--- src/rtl/sram_arbiter.sv ---
// sram_arbiter: shares one asynchronous SRAM between the instruction fetch
// port (IF) and the data port (MEM). Data accesses win over fetches. Every
// access lasts WAIT_CYCLES+1 cycles, and all SRAM pins come straight from
// registers.
//
// Handshake: a requester raises *_REQ together with its address and data.
// The arbiter samples the request only in IDLE or on the final cycle of an
// access. That cycle is "cycle 0", and the access then occupies cycles 1..N.
// Completion is a one-cycle *_VALID pulse in cycle N+1. A request that is
// still high on a final cycle counts as a new access and is chained with no
// gap. A request may drop once it has been selected, and the selected access
// still completes.
//
// WAIT_CYCLES has a legal range of 1..7. The 3-bit counter runs from 0 up to
// WAIT_CYCLES, so it covers N = 2..8.
module sram_arbiter #(
  parameter int WAIT_CYCLES = 1
) (
  input  logic        CLK,
  input  logic        RST,
  input  logic        IF_REQ,
  input  logic [31:0] IF_ADDR,
  output logic [31:0] IF_DATA,
  output logic        IF_VALID,
  input  logic        MEM_REQ,
  input  logic        MEM_WE,
  input  logic [31:0] MEM_ADDR,
  input  logic [31:0] MEM_WDATA,
  input  logic [3:0]  MEM_BE,
  output logic [31:0] MEM_RDATA,
  output logic        MEM_VALID,
  output logic        STALL_REQ_STR,
  output logic [19:0] BASE_ADDR,
  output logic [31:0] BASE_DATA_O,
  input  logic [31:0] BASE_DATA_I,
  output logic        BASE_DATA_OE,
  output logic        BASE_CE_N,
  output logic        BASE_OE_N,
  output logic        BASE_WE_N,
  output logic [3:0]  BASE_BE_N,
  output logic [1:0]  DBG_STATE
);

  typedef enum logic [1:0] {
    IDLE   = 2'd0,
    IF_ACC = 2'd1,
    MEM_RD = 2'd2,
    MEM_WR = 2'd3
  } state_t;

  // Counter value in the final access cycle (cycle N), and in cycle N-1.
  // The write strobe is released at the end of cycle N-1.
  localparam logic [2:0] LAST_IDX = 3'(WAIT_CYCLES);
  localparam logic [2:0] WE_IDX   = 3'(WAIT_CYCLES - 1);

  state_t      state_q;
  logic [2:0]  cnt_q;
  logic        if_valid_q;
  logic        mem_valid_q;
  logic [31:0] if_data_q;
  logic [31:0] mem_rdata_q;
  logic [19:0] addr_q;
  logic [31:0] data_o_q;
  logic        data_oe_q;
  logic        ce_n_q;
  logic        oe_n_q;
  logic        we_n_q;
  logic [3:0]  be_n_q;
  logic        last_cycle;

  // Only word address bits [21:2] reach the SRAM.
  logic unused_addr_bits;
  assign unused_addr_bits = ^{IF_ADDR[31:22], IF_ADDR[1:0],
                              MEM_ADDR[31:22], MEM_ADDR[1:0]};

  // High in cycle N of any access.
  assign last_cycle = (state_q != IDLE) && (cnt_q == LAST_IDX);

  // Structural stall: a data request is pending, or a data access is in flight.
  assign STALL_REQ_STR = MEM_REQ || (state_q == MEM_RD) || (state_q == MEM_WR);

  // Drive the outputs from registers.
  assign IF_DATA      = if_data_q;
  assign IF_VALID     = if_valid_q;
  assign MEM_RDATA    = mem_rdata_q;
  assign MEM_VALID    = mem_valid_q;
  assign BASE_ADDR    = addr_q;
  assign BASE_DATA_O  = data_o_q;
  assign BASE_DATA_OE = data_oe_q;
  assign BASE_CE_N    = ce_n_q;
  assign BASE_OE_N    = oe_n_q;
  assign BASE_WE_N    = we_n_q;
  assign BASE_BE_N    = be_n_q;
  assign DBG_STATE    = state_q;

  // Arbitration FSM: access sequencing, data capture, and registered SRAM pins.
  always_ff @(posedge CLK) begin
    if (!RST) begin
      state_q     <= IDLE;
      cnt_q       <= 3'd0;
      if_valid_q  <= 1'b0;
      mem_valid_q <= 1'b0;
      if_data_q   <= 32'd0;
      mem_rdata_q <= 32'd0;
      addr_q      <= 20'd0;
      data_o_q    <= 32'd0;
      data_oe_q   <= 1'b0;
      ce_n_q      <= 1'b1;
      oe_n_q      <= 1'b1;
      we_n_q      <= 1'b1;
      be_n_q      <= 4'hF;
    end else begin
      if_valid_q  <= 1'b0;
      mem_valid_q <= 1'b0;

      // Mid-access: advance the counter and end the write pulse one cycle early.
      if (state_q != IDLE && !last_cycle) begin
        cnt_q <= cnt_q + 3'd1;
        if (state_q == MEM_WR && cnt_q == WE_IDX) begin
          we_n_q <= 1'b1;
        end
      end

      // Final cycle: capture read data and schedule the completion pulse.
      if (last_cycle) begin
        case (state_q)
          IF_ACC: begin
            if_data_q  <= BASE_DATA_I;
            if_valid_q <= 1'b1;
          end
          MEM_RD: begin
            mem_rdata_q <= BASE_DATA_I;
            mem_valid_q <= 1'b1;
          end
          MEM_WR: mem_valid_q <= 1'b1;
          default: ;
        endcase
      end

      // Selection point: pick the next access, giving data priority over fetch.
      if (state_q == IDLE || last_cycle) begin
        cnt_q <= 3'd0;
        if (MEM_REQ) begin
          addr_q <= MEM_ADDR[21:2];
          ce_n_q <= 1'b0;
          if (MEM_WE) begin
            state_q   <= MEM_WR;
            oe_n_q    <= 1'b1;
            we_n_q    <= 1'b0;
            be_n_q    <= ~MEM_BE;
            data_oe_q <= 1'b1;
            data_o_q  <= MEM_WDATA;
          end else begin
            state_q   <= MEM_RD;
            oe_n_q    <= 1'b0;
            we_n_q    <= 1'b1;
            be_n_q    <= 4'h0;
            data_oe_q <= 1'b0;
          end
        end else if (IF_REQ) begin
          state_q   <= IF_ACC;
          addr_q    <= IF_ADDR[21:2];
          ce_n_q    <= 1'b0;
          oe_n_q    <= 1'b0;
          we_n_q    <= 1'b1;
          be_n_q    <= 4'h0;
          data_oe_q <= 1'b0;
        end else begin
          state_q   <= IDLE;
          ce_n_q    <= 1'b1;
          oe_n_q    <= 1'b1;
          we_n_q    <= 1'b1;
          be_n_q    <= 4'hF;
          data_oe_q <= 1'b0;
        end
      end
    end
  end

endmodule

--- config.mk ---
export PLATFORM = asap7
export DESIGN_NAME = sram_arbiter
export DESIGN_NICKNAME = d
export VERILOG_FILES = /design/src/rtl/sram_arbiter.sv
export SDC_FILE = /design/constraint.sdc
export NUM_CORES = 1
export LEC_CHECK = 0
export BUFFER_PORTS_ARGS = -buffer_cell BUFx2_ASAP7_75t_R
export CELL_PAD_IN_SITES_DETAIL_PLACEMENT = 1
export CELL_PAD_IN_SITES_GLOBAL_PLACEMENT = 2
export CORE_UTILIZATION = 30
export CORNER = BC
export CTS_BUF_LIST = BUFx8_ASAP7_75t_R
export DETAILED_ROUTE_END_ITERATION = 7
export GPL_ROUTABILITY_DRIVEN = 0
export PLACE_DENSITY = 0.86
export SKIP_CTS_REPAIR_TIMING = 1
export SYNTH_ARGS = -nofsm -noshare
export SYNTH_HDL_FRONTEND = slang
export SYNTH_SLANG_ARGS = --single-unit
--- constraint.sdc ---
# times in ps, capacitances in fF
create_clock -name CLK -period 245 [get_ports CLK]
set_input_delay 36.75 -clock CLK [delete_from_list [all_inputs] [get_ports CLK]]
set_output_delay 36.75 -clock CLK [all_outputs]
set_load 1 [all_outputs]
# Yosys cells after proc, flatten, opt, wreduce, memory -nomap -nowiden
# Index checks and enable logic that the tools add are counted.
[classes]
n_shift = 0
div_mod_pow = 0
mux = 20
addsub = 1
bitwise_logic = 2
reduce_logical = 21
n_eq_ne = 4
n_mul = 0
order_cmp = 0
[ops]
columns = ["op", "n"]
rows = [
  ["20-bit two-way mux", 2],
  ["1-bit two-way mux", 14],
  ["4-bit two-way mux", 3],
  ["2-bit AND reduction", 5],
  ["2-bit nonzero test", 4],
  ["2-bit == test (second input constant)", 2],
  ["4-bit NOT", 1],
  ["2-bit OR reduction", 2],
  ["3-bit by 1-bit adder with 3-bit output (second input constant)", 1],
  ["3-bit by 1-bit == test with 1-bit output (second input constant)", 1],
  ["1-bit logical AND", 3],
  ["3-bit zero test", 1],
  ["1-bit logical OR", 3],
  ["3-bit AND reduction", 1],
  ["2-bit by 1-bit == test with 1-bit output (second input constant)", 1],
  ["2-bit zero test", 1],
  ["2-bit two-way mux", 1],
  ["1-bit zero test", 1],
  ["1-bit NOT", 1],
]
[totals]
regBits = 131
romBits = 0
n_memories = 0
input_bits = 137
latch_bits = 0
elab_cells = 61
output_inout_bits = 129
mem_bits_rw = 0

# Longest topological paths before layout
[depth]
depth_word = 6
ltp_mapped = 7
ltp_nobuf = 4

# Worst setup path after synthesis
# Ideal clock, no wire load.
[synth_path]
kind = "register to register"
from = "register cnt_q[1]"
to = "register mem_rdata_q[23] (netlist: MEM_RDATA[23])"
period_less_slack_ps = 174.0
n_path_buf = 2
stages_incl_launch_ff = 7
t_required_ps = 229.8
t_arrival_ps = 158.8
setup_ps = 15.2
setup_slack_ps = 71.0
path_cell_list = "DFFHQNx1 -> NAND2x2 -> OR4x1 -> BUFx6f -> BUFx12f -> NAND2x1 -> OA211x2"
[synth_between]
elab_chain_len = 3
[synth_lines]
columns = ["element", "line_no", "source"]
rows = [
  ["from (decl)", "57", "logic [2:0] cnt_q;"],
  ["from (signal assigned)", "118", "cnt_q <= cnt_q + 3'd1;"],
  ["3-bit by 1-bit == test with 1-bit output", "77", "assign last_cycle = (state_q != IDLE) && (cnt_q == LAST_IDX);"],
  ["1-bit logical AND", "77", ""],
  ["2-bit AND reduction (no source line)", "--", ""],
  ["to (signal assigned)", "104", "mem_rdata_q <= 32'd0;"],
  ["to (signal assigned)", "132", "mem_rdata_q <= BASE_DATA_I;"],
  ["to (decl)", "61", "logic [31:0] mem_rdata_q;"],
]
# No other way between the ends.
# A chain may end at the register's enable or synchronous reset.

# Final worst setup path
[layout_path]
from = "register cnt_q[1]"
to = "register if_data_q[27] (netlist: IF_DATA[27])"
[layout_between]
elab_chain_len = 3
[layout_lines]
columns = ["element", "line_no", "source"]
rows = [
  ["3-bit by 1-bit == test with 1-bit output", "77", ""],
  ["1-bit logical AND", "77", ""],
  ["2-bit AND reduction (no source line)", "--", ""],
  ["to (signal assigned)", "103", "if_data_q <= 32'd0;"],
  ["to (signal assigned)", "128", "if_data_q <= BASE_DATA_I;"],
  ["to (decl)", "60", "logic [31:0] if_data_q;"],
]
# No other way between the ends.

==> results.cfg <==
[timing]
finClkSkew_ps = 3.62
post-route-period-util_pct = 94.8
fin_crit_ps = 232
tightestPinTransition_ps = 160
hold_viol_final = 0
slew_headroom_pct = 50.0
rsz0062_at_grt = no
finalMaxSlewViolations = 0
setup_tns_ps = 0
setup_viol = 0
clock.fmax_mhz = 4310

[placement]
placed_cells = 962
io_buffers = 241
hpwl_mm = 1.49

[global_routing]
grt_usage_pct = 6.94
grt_overflow = 0
grt_max_degree = 65
grt_pass1_wl_mm = 3.08
grt_pass1_vias = 6086

[clocking]
h-tree-depth = 4
cts_sinks = 131
cts-root-buf = BUFx8
clk_latency_ps = 48
cts_tree = built
cts_max_path_buffers = 2
clkTransAtPathRegs_ps = 17
cts_made_buffers = 17

[worst_setup_path]
cp.arrival_ps = 271
cp.required_ps = 283
crit_path_start_kind = register
crit_end = IF_DATA[27]$_SDFFE_PN0P_
path_class = register to register
rr_startpoint = cnt_q[1]$_SDFFE_PP0P_
r2r_slack_ps = 13
r2r_cells = 5
cp-startpoint = cnt_q[1]$_SDFFE_PP0P_
cp_max_fo = 64
r2r_end = IF_DATA[27]$_SDFFE_PN0P_
worst_setup_path_end_kind = register

[power_and_ir_drop]
switching_power_uw = 633
pwr-share-comb_pct = 20.1
switching_share_pct = 29.4
cellLeakagePower_nw = 66.1
sequentialPowerShare_pct = 44.0
clock_power_share_pct = 35.9
vdd_drop_max_uv = 6330
power_density_mw_per_mm2 = 20400
p_int_mw = 1.52

[route]
top_layer = M5
post_drt_wl_per_cell_um = 2.00
wl_mm = 1.99
drt-m2-wl_um = 790
wl_m3_um = 846
vias = 6059
drt_drc_violations_left = 0
drt_iter0_drc = 97
m4_length_um = 211
detail-route-antenna-nets = 0
firstDrtPassIters = 3
viasPerCell = 6.10

[logic_synthesis]
synth_area_um2 = 82.0
yosys.cell_types.count = 24
yosysWarnings = 1
syn_nets = 771
synth_area_per_cell_um2 = 0.129
syn_inst = 634
ys_seq_area_share_pct = 46.6
synth_top_area_share_pct = 46.6
synth_area_leaders = DFFHQNx1 (47%), OA211x2 (13%), OA21x2 (8.6%), NAND2x1 (7.0%), INVx1 (6.8%)
synth-seq-cells = 131
synth_area_leader_cell = DFFHQNx1

[die]
dieArea_um2 = 343
core_um2 = 267
ios = 266
dieHeight_um = 18.5
fp-row-count = 60
dieWidth_um = 18.5
start_util_pct = 30.7

[cells_and_area]
fin_util_pct = 39.5
area_growth_pct = 28.7
nNetsFinal = 998
diodes = 0
drive_above_1_share_pct = 55.4
final_cell_count_no_fill = 994

[worst_hold_path]
hold_path.class = primary input to register

[run]
drv_cap = 0

[status]
status = complete, no violations
==> final cells by class <==
class / instances / area (um2)
fillers: 1691 / 161
flip-flops and latches: 131 / 38.2
multi-input cells: 324 / 32.6
repair buffers: 257 / 19.3
inverters: 130 / 5.76
well taps: 120 / 3.50
clock inverters: 15 / 3.12
clock buffers: 17 / 2.97
==> routing by layer <==
metal	GRT usage (%)	vias up
M7	0	-
M4	3.89	136
M2	14.9	3100
M6	0	0
M3	12.4	317
M1	-	2506
M5	3.32	0
==> Yosys cell counts, drive strengths merged <==
cell	n
DFFHQN	131
OR3	21
AND4	4
OR4	2
INV	130
NOR2	3
OAI21	10
AND3	4
AND2	29
AO21	21
OAI22	1
OR2	1
BUF	49
NAND2	68
OA21	69
XOR2	1
OA211	89
AOI21	1
==> power groups by stage <==
stage	logic (mW)	registers (mW)	clock network (mW)
2_1_floorplan	0.315	0.969	0
3_3_place_gp	0.435	0.973	0
3_5_place_dp	0.436	0.974	0
4_1_cts	0.438	0.948	0.786
5_1_grt	0.457	0.950	0.812
6_report	0.433	0.947	0.772
==> how the worst min path moves through the flow <==
stage / start / endpoint / depth (start not counted)
3_3_place_gp: BASE_DATA_O[9]$_SDFFE_PN0P_ / BASE_DATA_O[9]$_SDFFE_PN0P_ / 2
3_5_place_dp: BASE_DATA_O[19]$_SDFFE_PN0P_ / BASE_DATA_O[19]$_SDFFE_PN0P_ / 2
6_report: BASE_DATA_I[8] / IF_DATA[8]$_SDFFE_PN0P_ / 2
5_1_grt: BASE_DATA_I[8] / IF_DATA[8]$_SDFFE_PN0P_ / 2
4_1_cts: BASE_DATA_I[8] / IF_DATA[8]$_SDFFE_PN0P_ / 2
2_1_floorplan: BASE_BE_N[0]$_SDFFE_PN1P_ / BASE_BE_N[0]$_SDFFE_PN1P_ / 2
==> state kept, by name, summed over array words and instances (netlist names) <==
| register | count |
|---|---|
| BASE_ADDR | 20 |
| BASE_BE_N | 4 |
| BASE_CE_N | 1 |
| BASE_DATA_O | 32 |
| BASE_DATA_OE | 1 |
| BASE_OE_N | 1 |
| BASE_WE_N | 1 |
| DBG_STATE | 2 |
| IF_DATA | 32 |
| IF_VALID | 1 |
| MEM_RDATA | 32 |
| MEM_VALID | 1 |
| cnt_q | 3 |
==> cell usage in the layout, fill, tap and decap left out, types with 3 or more instances in the layout <==
cell type     synthesis  final
INVx1               128    128
BUFx2                19    241
AND2x2               29     29
BUFx3                18     10
OA21x2               69     69
NOR2x1                3      3
CKINVDCx5p33          0      4
NAND2x1              66     66
BUFx6f                6      6
BUFx8                 0     17
OR3x1                21     21
DFFHQNx1            131    131
AO21x1               21     21
OA211x2              89     89
INVx4                 1      4
OAI21x1              10     10
AND3x1                4      4
AND4x1                4      4
INVx6                 0      3
==> worst max-delay path, cell delays in order, from the launching register on <==
cell and delay [ps]:
DFFHQNx1 55, NAND2x2 17, OR4x2 34, BUFx6f 20
NAND2x1 25, OA211x2 23
==> cell families (layout without fill, tap and decap cells) <==
family | count (synthesis) | after routing | share of synthesized area [%]
AOI/OAI and AO/OA | 191 | 191 | 25.2
xor gates and xnor gates | 1 | 1 | 0.196
buffers and inverters | 179 | 419 | 13.6
DFF | 131 | 131 | 46.6
and+or+nand+nor | 132 | 132 | 14.3
==> metrics by stage <==
stage / setup WS (ps) / hold slack [ps] / cell area [um2] / power, mW
floorplan: 71.0 / 45.9 / 82.0 / 1.28
global placement: 39.1 / 45.8 / 99.4 / 1.41
detailed placement: 38.2 / 46.0 / 99.4 / 1.41
CTS: 42.9 / 3.41 / 106 / 2.17
global route: 15.2 / 3.20 / 106 / 2.22
finish: 12.7 / 7.18 / 106 / 2.15
No activity file was read; power rests on OpenSTA's default activity.
